--- config.mk ---
export PLATFORM = ihp-sg13g2
export DESIGN_NAME = mips_exec_datapath_flat
export DESIGN_NICKNAME = d
export VERILOG_FILES = /design/src/rtl/mips_exec_datapath_pkg.sv /design/src/rtl/mips_exec_datapath_if.sv /design/src/rtl/mips_exec_datapath_decoder.sv /design/src/rtl/mips_exec_datapath.sv /design/src/flat_wrapper.sv
export SDC_FILE = /design/constraint.sdc
export NUM_CORES = 2
export LEC_CHECK = 0
export BUFFER_PORTS_ARGS = -buffer_cell sg13g2_buf_2
export CAP_MARGIN = 20
export CORE_ASPECT_RATIO = 1.4
export CORE_UTILIZATION = 40
export DETAILED_ROUTE_END_ITERATION = 8
export PLACE_DENSITY = 0.63
export RECOVER_POWER = 50
export SLEW_MARGIN = 20
export SYNTH_ARGS = -nofsm -noshare
export SYNTH_HDL_FRONTEND = slang
export SYNTH_SLANG_ARGS = --single-unit
--- constraint.sdc ---
create_clock -name CLK -period 9.5 [get_ports CLK]
set_clock_uncertainty 0.2 [all_clocks]
set_input_delay 0.475 -clock CLK [delete_from_list [all_inputs] [get_ports CLK]]
set_output_delay 0.475 -clock CLK [all_outputs]
set_load 0.05 [all_outputs]
--- src/rtl/mips_exec_datapath_pkg.sv ---
// ---------------------------------------------------------------------------
// mips_exec_pkg
// Shared definitions for the single-cycle MIPS execute slice: opcode and
// funct constants, the ALU operation encoding, the decoded control bundle
// and the default register reset value.
// No ports (package).
// ---------------------------------------------------------------------------
package mips_exec_pkg;

    localparam logic [31:0] DEF_RESET_VAL = 32'd4;

    // Primary opcodes (instr[31:26])
    localparam logic [5:0] OP_RTYPE = 6'h00;
    localparam logic [5:0] OP_J     = 6'h02;
    localparam logic [5:0] OP_BEQ   = 6'h04;
    localparam logic [5:0] OP_BNE   = 6'h05;
    localparam logic [5:0] OP_ADDI  = 6'h08;
    localparam logic [5:0] OP_ADDIU = 6'h09;
    localparam logic [5:0] OP_SLTI  = 6'h0A;
    localparam logic [5:0] OP_SLTIU = 6'h0B;
    localparam logic [5:0] OP_ANDI  = 6'h0C;
    localparam logic [5:0] OP_ORI   = 6'h0D;
    localparam logic [5:0] OP_XORI  = 6'h0E;
    localparam logic [5:0] OP_LUI   = 6'h0F;
    localparam logic [5:0] OP_LW    = 6'h23;
    localparam logic [5:0] OP_SW    = 6'h2B;

    // R-type function codes (instr[5:0])
    localparam logic [5:0] FN_ADD  = 6'h20;
    localparam logic [5:0] FN_ADDU = 6'h21;
    localparam logic [5:0] FN_SUB  = 6'h22;
    localparam logic [5:0] FN_SUBU = 6'h23;
    localparam logic [5:0] FN_AND  = 6'h24;
    localparam logic [5:0] FN_OR   = 6'h25;
    localparam logic [5:0] FN_XOR  = 6'h26;
    localparam logic [5:0] FN_NOR  = 6'h27;
    localparam logic [5:0] FN_SLT  = 6'h2A;
    localparam logic [5:0] FN_SLTU = 6'h2B;

    typedef enum logic [3:0] {
        ALU_ADD  = 4'd0,
        ALU_ADDU = 4'd1,
        ALU_SUB  = 4'd2,
        ALU_SUBU = 4'd3,
        ALU_AND  = 4'd4,
        ALU_OR   = 4'd5,
        ALU_XOR  = 4'd6,
        ALU_NOR  = 4'd7,
        ALU_SLT  = 4'd8,
        ALU_SLTU = 4'd9,
        ALU_LUI  = 4'd10
    } alu_ctr_t;

    typedef struct packed {
        logic     reg_dst;
        logic     reg_write;
        logic     alu_src;
        logic     sign_ext;
        logic     mem_read;
        logic     mem_write;
        logic     branch;
        logic     jump;
        alu_ctr_t alu_ctr;
    } ctrl_t;

endpackage

--- src/rtl/mips_exec_datapath_if.sv ---
// ---------------------------------------------------------------------------
// mips_exec_datapath_if
// Bus bundle between instruction fetch / next stage (master) and the execute
// slice (slave). There is no handshake: the slice consumes `instr` every
// cycle and every other signal is a plain combinational level.
//   instr, dbg_sel                : master -> slave
//   busA, busB, busW, dbg_data    : slave -> master (data buses)
//   alu_v, alu_cout, alu_zero     : slave -> master (ALU flags)
//   mem_read, mem_write, branch,
//   jump                          : slave -> master (decoded controls)
// ---------------------------------------------------------------------------
interface mips_exec_datapath_if;
    logic [31:0] instr;
    logic [4:0]  dbg_sel;
    logic [31:0] busA;
    logic [31:0] busB;
    logic [31:0] busW;
    logic [31:0] dbg_data;
    logic        alu_v;
    logic        alu_cout;
    logic        alu_zero;
    logic        mem_read;
    logic        mem_write;
    logic        branch;
    logic        jump;

    modport master (
        output instr, dbg_sel,
        input  busA, busB, busW, dbg_data,
        input  alu_v, alu_cout, alu_zero,
        input  mem_read, mem_write, branch, jump
    );

    modport slave (
        input  instr, dbg_sel,
        output busA, busB, busW, dbg_data,
        output alu_v, alu_cout, alu_zero,
        output mem_read, mem_write, branch, jump
    );
endinterface

--- src/rtl/mips_exec_datapath_decoder.sv ---
// ---------------------------------------------------------------------------
// exec_ctrl_decoder
// Purely combinational instruction decoder.
//   instr  in  32  instruction word
//   ctrl   out     decoded control bundle (ctrl_t), incl. alu_ctr
//   rs     out 5   instr[25:21]
//   rt     out 5   instr[20:16]
//   rd     out 5   instr[15:11]
//   imm16  out 16  instr[15:0]
// Unknown opcodes and unknown R-type functs decode to all-zero controls with
// ALU op ADD, so nothing is written and no side-effect signal is raised.
// ---------------------------------------------------------------------------
module exec_ctrl_decoder
    import mips_exec_pkg::*;
(
    input  logic [31:0] instr,
    output ctrl_t       ctrl,
    output logic [4:0]  rs,
    output logic [4:0]  rt,
    output logic [4:0]  rd,
    output logic [15:0] imm16
);

    logic [5:0] op;
    logic [5:0] funct;
    logic       unused_shamt;

    assign op           = instr[31:26];
    assign funct        = instr[5:0];
    assign rs           = instr[25:21];
    assign rt           = instr[20:16];
    assign rd           = instr[15:11];
    assign imm16        = instr[15:0];
    assign unused_shamt = ^instr[10:6];

    always_comb begin
        ctrl         = '0;
        ctrl.alu_ctr = ALU_ADD;
        case (op)
            OP_RTYPE: begin
                // Controls are raised only for a recognised funct.
                ctrl.reg_dst   = 1'b1;
                ctrl.reg_write = 1'b1;
                case (funct)
                    FN_ADD:  ctrl.alu_ctr = ALU_ADD;
                    FN_ADDU: ctrl.alu_ctr = ALU_ADDU;
                    FN_SUB:  ctrl.alu_ctr = ALU_SUB;
                    FN_SUBU: ctrl.alu_ctr = ALU_SUBU;
                    FN_AND:  ctrl.alu_ctr = ALU_AND;
                    FN_OR:   ctrl.alu_ctr = ALU_OR;
                    FN_XOR:  ctrl.alu_ctr = ALU_XOR;
                    FN_NOR:  ctrl.alu_ctr = ALU_NOR;
                    FN_SLT:  ctrl.alu_ctr = ALU_SLT;
                    FN_SLTU: ctrl.alu_ctr = ALU_SLTU;
                    default: begin
                        ctrl         = '0;
                        ctrl.alu_ctr = ALU_ADD;
                    end
                endcase
            end
            OP_ADDI, OP_ADDIU, OP_SLTI, OP_SLTIU: begin
                ctrl.reg_write = 1'b1;
                ctrl.alu_src   = 1'b1;
                ctrl.sign_ext  = 1'b1;
                case (op)
                    OP_ADDI:  ctrl.alu_ctr = ALU_ADD;
                    OP_ADDIU: ctrl.alu_ctr = ALU_ADDU;
                    OP_SLTI:  ctrl.alu_ctr = ALU_SLT;
                    default:  ctrl.alu_ctr = ALU_SLTU;
                endcase
            end
            OP_ANDI, OP_ORI, OP_XORI, OP_LUI: begin
                ctrl.reg_write = 1'b1;
                ctrl.alu_src   = 1'b1;
                case (op)
                    OP_ANDI: ctrl.alu_ctr = ALU_AND;
                    OP_ORI:  ctrl.alu_ctr = ALU_OR;
                    OP_XORI: ctrl.alu_ctr = ALU_XOR;
                    default: ctrl.alu_ctr = ALU_LUI;
                endcase
            end
            OP_LW: begin
                // Writes the effective address until a memory stage exists.
                ctrl.reg_write = 1'b1;
                ctrl.alu_src   = 1'b1;
                ctrl.sign_ext  = 1'b1;
                ctrl.mem_read  = 1'b1;
            end
            OP_SW: begin
                ctrl.alu_src   = 1'b1;
                ctrl.sign_ext  = 1'b1;
                ctrl.mem_write = 1'b1;
            end
            OP_BEQ, OP_BNE: begin
                ctrl.sign_ext = 1'b1;
                ctrl.branch   = 1'b1;
                ctrl.alu_ctr  = ALU_SUB;
            end
            OP_J: begin
                ctrl.jump = 1'b1;
            end
            default: begin
                ctrl         = '0;
                ctrl.alu_ctr = ALU_ADD;
            end
        endcase
    end

endmodule

--- src/rtl/mips_exec_datapath.sv ---
// ---------------------------------------------------------------------------
// mips_exec_datapath
// Single-cycle MIPS execute slice: decoder, 32x32 register file (2 async
// reads, 1 sync write), immediate extender and ALU. The ALU result is the
// write-back data.
//   CLK  in   clock, all state updates on rising edge
//   rst  in   synchronous active-high reset, loads RESET_VAL in every register
//   bus  slave modport of mips_exec_datapath_if (instr/dbg_sel in; buses,
//        flags and decoded controls out, all combinational)
// Register $0 is an ordinary writable register.
// ---------------------------------------------------------------------------
module mips_exec_datapath
    import mips_exec_pkg::*;
#(
    parameter logic [31:0] RESET_VAL = DEF_RESET_VAL
) (
    input  logic                  CLK,
    input  logic                  rst,
    mips_exec_datapath_if.slave   bus
);

    ctrl_t       ctrl;
    logic [4:0]  rs;
    logic [4:0]  rt;
    logic [4:0]  rd;
    logic [4:0]  rw;
    logic [15:0] imm16;
    logic [31:0] imm32;
    logic [31:0] regs [32];
    logic [31:0] a;
    logic [31:0] b;
    logic [31:0] alu_b;
    logic [31:0] b_eff;
    logic [32:0] sum;
    logic        sub_op;
    logic [31:0] result;
    logic        ovf;

    exec_ctrl_decoder u_decoder (
        .instr (bus.instr),
        .ctrl  (ctrl),
        .rs    (rs),
        .rt    (rt),
        .rd    (rd),
        .imm16 (imm16)
    );

    // Register file: reads see the pre-edge contents during a write cycle.
    always_ff @(posedge CLK) begin
        if (rst) begin
            for (int i = 0; i < 32; i++) begin
                regs[i] <= RESET_VAL;
            end
        end else if (ctrl.reg_write) begin
            regs[rw] <= result;
        end
    end

    assign rw    = ctrl.reg_dst ? rd : rt;
    assign a     = regs[rs];
    assign b     = regs[rt];
    assign imm32 = ctrl.sign_ext ? {{16{imm16[15]}}, imm16} : {16'd0, imm16};
    assign alu_b = ctrl.alu_src ? imm32 : b;

    // Subtract-class ops (including the compares) share one A + ~B + 1 adder.
    always_comb begin
        sub_op = (ctrl.alu_ctr == ALU_SUB)  || (ctrl.alu_ctr == ALU_SUBU) ||
                 (ctrl.alu_ctr == ALU_SLT)  || (ctrl.alu_ctr == ALU_SLTU);
        b_eff  = sub_op ? ~alu_b : alu_b;
        sum    = {1'b0, a} + {1'b0, b_eff} + {32'd0, sub_op};
        // Signed overflow: operands of equal sign produce a result of the
        // other sign (B already inverted for subtraction).
        ovf    = (a[31] == b_eff[31]) && (sum[31] != a[31]);

        result = sum[31:0];
        case (ctrl.alu_ctr)
            ALU_ADD, ALU_ADDU, ALU_SUB, ALU_SUBU: result = sum[31:0];
            ALU_AND:  result = a & alu_b;
            ALU_OR:   result = a | alu_b;
            ALU_XOR:  result = a ^ alu_b;
            ALU_NOR:  result = ~(a | alu_b);
            ALU_SLT:  result = {31'd0, $signed(a) < $signed(alu_b)};
            ALU_SLTU: result = {31'd0, a < alu_b};
            ALU_LUI:  result = {alu_b[15:0], 16'd0};
            default:  result = sum[31:0];
        endcase
    end

    assign bus.busA      = a;
    assign bus.busB      = b;
    assign bus.busW      = result;
    assign bus.alu_cout  = sum[32];
    assign bus.alu_v     = ((ctrl.alu_ctr == ALU_ADD) || (ctrl.alu_ctr == ALU_SUB)) ? ovf : 1'b0;
    assign bus.alu_zero  = (result == 32'd0);
    assign bus.mem_read  = ctrl.mem_read;
    assign bus.mem_write = ctrl.mem_write;
    assign bus.branch    = ctrl.branch;
    assign bus.jump      = ctrl.jump;
    assign bus.dbg_data  = regs[bus.dbg_sel];

endmodule

--- src/flat_wrapper.sv ---
// flat-port wrapper written by rule: the top's interface ports become plain ports
module mips_exec_datapath_flat import mips_exec_pkg::*;
#(
    parameter logic [31:0] RESET_VAL = DEF_RESET_VAL
)
  (CLK, rst, bus_instr, bus_dbg_sel, bus_busA, bus_busB, bus_busW, bus_dbg_data, bus_alu_v, bus_alu_cout, bus_alu_zero, bus_mem_read, bus_mem_write, bus_branch, bus_jump);
  mips_exec_datapath_if bus_i ();
  input  logic CLK;
  input  logic rst;
  input wire logic [$bits(bus_i.instr)-1:0] bus_instr;
  input wire logic [$bits(bus_i.dbg_sel)-1:0] bus_dbg_sel;
  output wire logic [$bits(bus_i.busA)-1:0] bus_busA;
  output wire logic [$bits(bus_i.busB)-1:0] bus_busB;
  output wire logic [$bits(bus_i.busW)-1:0] bus_busW;
  output wire logic [$bits(bus_i.dbg_data)-1:0] bus_dbg_data;
  output wire logic [$bits(bus_i.alu_v)-1:0] bus_alu_v;
  output wire logic [$bits(bus_i.alu_cout)-1:0] bus_alu_cout;
  output wire logic [$bits(bus_i.alu_zero)-1:0] bus_alu_zero;
  output wire logic [$bits(bus_i.mem_read)-1:0] bus_mem_read;
  output wire logic [$bits(bus_i.mem_write)-1:0] bus_mem_write;
  output wire logic [$bits(bus_i.branch)-1:0] bus_branch;
  output wire logic [$bits(bus_i.jump)-1:0] bus_jump;
  assign bus_i.instr = bus_instr;
  assign bus_i.dbg_sel = bus_dbg_sel;
  assign bus_busA = bus_i.busA;
  assign bus_busB = bus_i.busB;
  assign bus_busW = bus_i.busW;
  assign bus_dbg_data = bus_i.dbg_data;
  assign bus_alu_v = bus_i.alu_v;
  assign bus_alu_cout = bus_i.alu_cout;
  assign bus_alu_zero = bus_i.alu_zero;
  assign bus_mem_read = bus_i.mem_read;
  assign bus_mem_write = bus_i.mem_write;
  assign bus_branch = bus_i.branch;
  assign bus_jump = bus_i.jump;
  mips_exec_datapath #(.RESET_VAL(RESET_VAL)) u_core (.CLK(CLK), .rst(rst), .bus(bus_i));
endmodule
# Word level (Yosys, flattened, before mapping)
# Memory sizes are Yosys's and may differ from the RTL's.
# Index checks and enable logic that the tools add are counted.
dict set report word_totals {
  register_bits 0
  output_inout_bits 135
  word_cells 87
  ramBits 1024
  n_memories 1
  in_bits 39
}
dict set report op_classes {
  n_addsub 2
  n_eq_ne 34
  magnitude_cmp 2
  reduce_logical 16
  n_bitwise 5
  muxes 27
}
# name depth width read_ports rd_clocked_by_memory_dff write_ports line
set mem_list {}
lappend mem_list {u_core.regs 32 32 3 0 32 mips_exec_datapath.sv:29} ;# logic [31:0] regs [32];
# operator n
set ops {}
lappend ops {{$pmux W32 S7} 1}
lappend ops {{$mux W32} 4}
lappend ops {{$eq A6 B6 Y1 const B} 12}
lappend ops {{$lt A32 B32 Y1} 2}
lappend ops {{$not A32 Y32} 2}
lappend ops {{$eq A6 B4 Y1 const B} 8}
lappend ops {{$pmux W4 S9} 1}
lappend ops {{$add A32 B32 Y33} 1}
lappend ops {{$add A33 B1 Y33} 1}
lappend ops {{$and A32 B32 Y32} 1}
lappend ops {{$logic_not A32 Y1} 1}
lappend ops {{$or A32 B32 Y32} 1}
lappend ops {{$reduce_or A32 Y1} 1}
lappend ops {{$xor A32 B32 Y32} 1}
lappend ops {{$pmux W4 S3} 2}
lappend ops {{$reduce_or A10 Y1} 2}
lappend ops {{$eq A4 B3 Y1 const B} 4}
lappend ops {{$pmux W4 S4} 1}
lappend ops {{$pmux W1 S2} 7}
lappend ops {{$eq A4 B4 Y1 const B} 3}
lappend ops {{$eq A6 B3 Y1 const B} 2}
lappend ops {{$mux W5} 2}
lappend ops {{$reduce_or A9 Y1} 1}
lappend ops {{$eq A4 B2 Y1 const B} 2}
lappend ops {{12 further kinds} 23}

# Logic depth before layout (Yosys ltp)
dict set report depth {
  word_depth 13
  mapped_depth 31
  depth_no_buf 21
}

# Modules after synthesis
# A second synthesis with hierarchy kept.
dict set report hier_totals {
  hier_cells 7880
  hier_area_um2 142031.0
}
# module cells_per_inst instances area_per_inst_um2 seq_area_each_um2
set by_module_without_submodules {}
lappend by_module_without_submodules {mips_exec_datapath 7809 1 141432.3 50164.5}
lappend by_module_without_submodules {exec_ctrl_decoder 71 1 598.8 0.0}

# Worst setup path after synthesis
# Ideal clock, no wire load.
dict set report synth_timing {
  kind {in2out}
  from {in bus_instr[18]}
  to {out bus_alu_zero}
  t_arrival_ps 4291
  t_required_ps 8825
  path_buffers 10
  stages 28
  slack_ps 4534
  cell_sequence {buf_16 -> buf_8 -> buf_4 -> mux4_1 -> a22oi_1 -> nand4_1 -> mux2_1 -> buf_4 -> xnor2_1 -> or2_1 -> buf_2 -> a221oi_1 -> o21ai_1 -> a21oi_2 -> buf_4 -> o21ai_1 -> a221oi_1 -> buf_4 -> nor3_2 -> or3_2 -> buf_8 -> o21ai_1 -> buf_4 -> a22oi_1 -> nor3_1 -> buf_4 -> inv_2 -> nor4_2}
}
dict set report synth_via {
  elab_chain_len 8
  word_cells_on_any_way 14
  cone_classes {add/sub (2); order compare (2); mux (3); bitwise (5); reduce/logical (1); memory (1)}
}
# item line
set synth_rtl {}
lappend synth_rtl {{from (decl)} flat_wrapper.sv:10} ;# input wire logic [$bits(bus_i.instr)-1:0] bus_instr;
lappend synth_rtl {{$mem_v2 Z32 W32 *} -}
lappend synth_rtl {{net bus_busB[12]} flat_wrapper.sv:13} ;# output wire logic [$bits(bus_i.busB)-1:0] bus_busB;
lappend synth_rtl {{$mux W32 *} mips_exec_datapath.sv:63} ;# assign alu_b = ctrl.alu_src ? imm32 : b;
lappend synth_rtl {{$not A32 Y32} mips_exec_datapath.sv:69} ;# b_eff = sub_op ? ~alu_b : alu_b;
lappend synth_rtl {{$mux W32 *} mips_exec_datapath.sv:69}
lappend synth_rtl {{$add A32 B32 Y33 *} mips_exec_datapath.sv:70} ;# sum = {1'b0, a} + {1'b0, b_eff} + {32'd0, sub_op};
lappend synth_rtl {{$add A33 B1 Y33 *} mips_exec_datapath.sv:70}
lappend synth_rtl {{$pmux W32 S7 *} mips_exec_datapath.sv:76} ;# case (ctrl.alu_ctr)
lappend synth_rtl {{net bus_busW[31]} flat_wrapper.sv:14} ;# output wire logic [$bits(bus_i.busW)-1:0] bus_busW;
lappend synth_rtl {{$logic_not A32 Y1 *} mips_exec_datapath.sv:94} ;# assign bus.alu_zero = (result == 32'd0);
lappend synth_rtl {{to (decl)} flat_wrapper.sv:18} ;# output wire logic [$bits(bus_i.alu_zero)-1:0] bus_alu_zero;
# Mark *: on every way through the listed nets, which the timed path passes. The rest lies on a longest branch.

# Worst setup path in the final report
dict set report layout_timing {
  from {in bus_instr[18]}
  to {out bus_alu_zero}
}
dict set report layout_via {
  elab_chain_len 8
  word_cells_on_any_way 14
  cone_classes {add/sub (2); order compare (2); mux (3); bitwise (5); reduce/logical (1); memory (1)}
}
# item line
set layout_rtl {}
lappend layout_rtl {{$mem_v2 Z32 W32 *} -}
lappend layout_rtl {{$mux W32 *} mips_exec_datapath.sv:63}
lappend layout_rtl {{$not A32 Y32} mips_exec_datapath.sv:69}
lappend layout_rtl {{$mux W32} mips_exec_datapath.sv:69}
lappend layout_rtl {{$add A32 B32 Y33} mips_exec_datapath.sv:70}
lappend layout_rtl {{$add A33 B1 Y33} mips_exec_datapath.sv:70}
lappend layout_rtl {{$pmux W32 S7 *} mips_exec_datapath.sv:76}
lappend layout_rtl {{$logic_not A32 Y1 *} mips_exec_datapath.sv:94}
# Mark *: on every way between the ends. The rest lies on a longest branch, timed or not.

==> out/metrics.yaml <==
grt_pass1_vias: 58700
track_usage: 0.121
crit_arrival_ps: 7110
synthMuxAreaShare: 0.322
place_congestion: 0.542
synth_top_area_share: 0.352
dieHeight_microns: 741
yosysMostFrequentCell: "buf_1"
min_period_ps: 7790
hold_viol: 0
post-dp-hpwl_microns: 303000
required_ps: 8830
post_cts_resized: 0
cts_htree_levels: 5
routed-via-count: 60400
fin_total_pwr_w: 0.0112
cellPowerDensity_nw_per_um2: 75.3
nets: 8016
syn_area_sq_um: 143000
maxCapViolations: 0
yosys.area_share.simple: 0.127
synth-compound-area-share: 0.0654
via_per_inst: 7.57
clock_latency_ps: 430
drt_iter0_markers: 5606
syn2layout_area_growth_pct: 4.67
die_w_microns: 539
status: "complete, but fails checks"
largest_register: "u_core.regs"
netlist_top_cells_count: "buf_1, dfrbpq_1, mux2_1"
yosysTopAreaCell: "dfrbpq_1"
clk_pin_slew_ps: 30
largest_reg_flops: 1024
post-route-period-util: 0.820
cts_buffers: 177
n_tap_cell: 0
dieArea_sq_um: 400000
setup_tns_ps: 0
cts_max_path_buffers: 4
holdBufCountCts: 0
peakVddDrop_uv: 2470
startpoint_type: "primary input"
coreArea_sq_um: 354000
place.port_buffers: 173
num-fill-cells: 20800
drc: 0
start_util: 0.402
grt_max_degree: 17
cts_tree: "done"
drv_slew: 0
wl_per_cell_microns: 48.4
tightest_slew_ps: 1450
firstDrtPassIters: 5
seqCellArea_sq_um: 50200
hp-start: "u_core.regs[24][9]"
fin_ws_ps: 1710
crit_type: "primary input to primary output"
ys_ff_latch: 1024
ys_types: 42
yosys_warnings: 1
synth_cells: 7574
antenna_found_initial: 5
drv_fanout: 1
ios: 174
postCtsSetupBuffers: 0
synth.avg_cell_area_sq_um: 18.8
synth_seq_area_share: 0.352
total_leakage_power_nw: 13600
wirelength_microns: 386000
dp_slack_ps: 2030
antenna_left: 0
top_regs: "u_core.regs: 1024 flops"
setup_viol: 0
cts.sinks: 1024
min_path_type: "register to register"
grt_pass1_wl_microns: 536000
r2r-start: "u_core.regs[9][11]"
drive_gt1_frac: 0.0370
synth_xor_area_frac: 0.0102
rsz0062_at_grt: "no"
multi_input_area_sq_um: 74800
cp-end-kind: "primary output"
fmax_mhz: 128
cts_root_buffer: "buf_16"
synth_comb_area_leader: "multiplexers"
synth-main-ff-cell: "dfrbpq_1"
placementRows: 186
setup.worst_path.start: "bus_instr[18]"
max-slew-margin-rel: 0.421
cp_max_fo: 8
grt.overflow.total: 0
violations: "fanout limit"
ys_top_cells_by_area: "dfrbpq_1, mux4_1, mux2_1, buf_1, o21ai_1"
[per-layer routing]
layer	up-vias	wire length, microns	global-route usage	part of all wire
Metal1	27800	-	-	-
Metal2	29600	189000	0.293	0.49
Metal3	2933	165000	0.184	0.43
Metal4	46	31000	0.0142	0.080
Metal5	-	668	0.000492	0.0017
[critical path: stages]
cell and delay (ps):
buf_1 150, buf_2 190, buf_2 190, buf_1 350
buf_1 420, buf_1 400, buf_1 400, buf_1 390
buf_1 310, buf_1 400, mux4_1 330, mux4_1 200
mux2_1 240, a21oi_1 280, a221oi_1 180, o21ai_1 120
a21oi_1 90, o21ai_1 140, o21ai_1 100, nand3_1 100
nor3_1 70, nor2b_1 90, o21ai_1 100, nand3_1 530
nor3_1 200, nand4_1 300, nor4_2 170, buf_2 200
[final cells by class]
cell class / count / area share
timing repair buffer: 1128 / 0.0559
tie: 1024 / 0.0498
sequential: 1024 / 0.336
antenna: 2 / 0.0000730
multi-input combinational: 4549 / 0.501
clock buffer: 177 / 0.0538
inverter: 73 / 0.00282
[report_power, final]
part	internal (W)	switching, W
sequential	0.00583	0.00000563
combinational	0.000557	0.000680
clock	0.00271	0.00144
total	0.00910	0.00212
[cells in the final DEF, fill, tap and decap left out, drive strengths merged, types with 11 or more instances in the layout]
cell type,netlist,routed
nand3,62,62
xnor2,93,93
a21o,29,29
nor3,47,47
mux2,830,830
a22oi,58,58
a21oi,121,121
nand3b,491,491
inv,73,73
o21ai,729,729
nor2,202,202
tiehi,1,1024
nor2b,542,542
nand4,33,33
or2,26,26
or3,12,12
buf,1927,1305
nand2,229,229
and3,11,11
nor4,46,46
nand2b,64,64
mux4,811,811
and2,50,50
dfrbpq,1024,1024
a221oi,37,37
[path summary, 6_finish.rpt]
path | slack (ps) | cells past startpoint | end
worst max-delay path | 1710 | 28 | bus_alu_zero
worst min-delay path | 120 | 2 | u_core.regs[24][9]
worst max register to register | 3650 | 20 | u_core.regs[2][31]
worst min register to register | 120 | 2 | u_core.regs[24][9]
[logic make-up after synthesis]
| group | count (synthesis) |
|---|---|
| flip-flops | 1024 |
| XOR/XNOR | 100 |
| buffers and inverters | 2000 |
| multiplexers | 1641 |
| other | 1 |
| AO/OA/AOI/OAI | 974 |
| AND/OR/NAND/NOR | 1834 |
[metrics by stage]
| stage | util | instance area [sq um] | hold slack [ps] | std cells |
|---|---|---|---|---|
| 2_1_floorplan | - | 150000 | 150 | 8597 |
| 3_3_place_gp | 0.399 | 141000 | 106 | 7798 |
| 3_5_place_dp | 0.399 | 141000 | 115 | 7798 |
| 4_1_cts | 0.422 | 149000 | 124 | 7975 |
| 5_1_grt | 0.421 | 149000 | 135 | 7975 |
| 6_report | 0.421 | 149000 | 122 | 7977 |
Note: power is estimated with default switching activity, not from simulation.
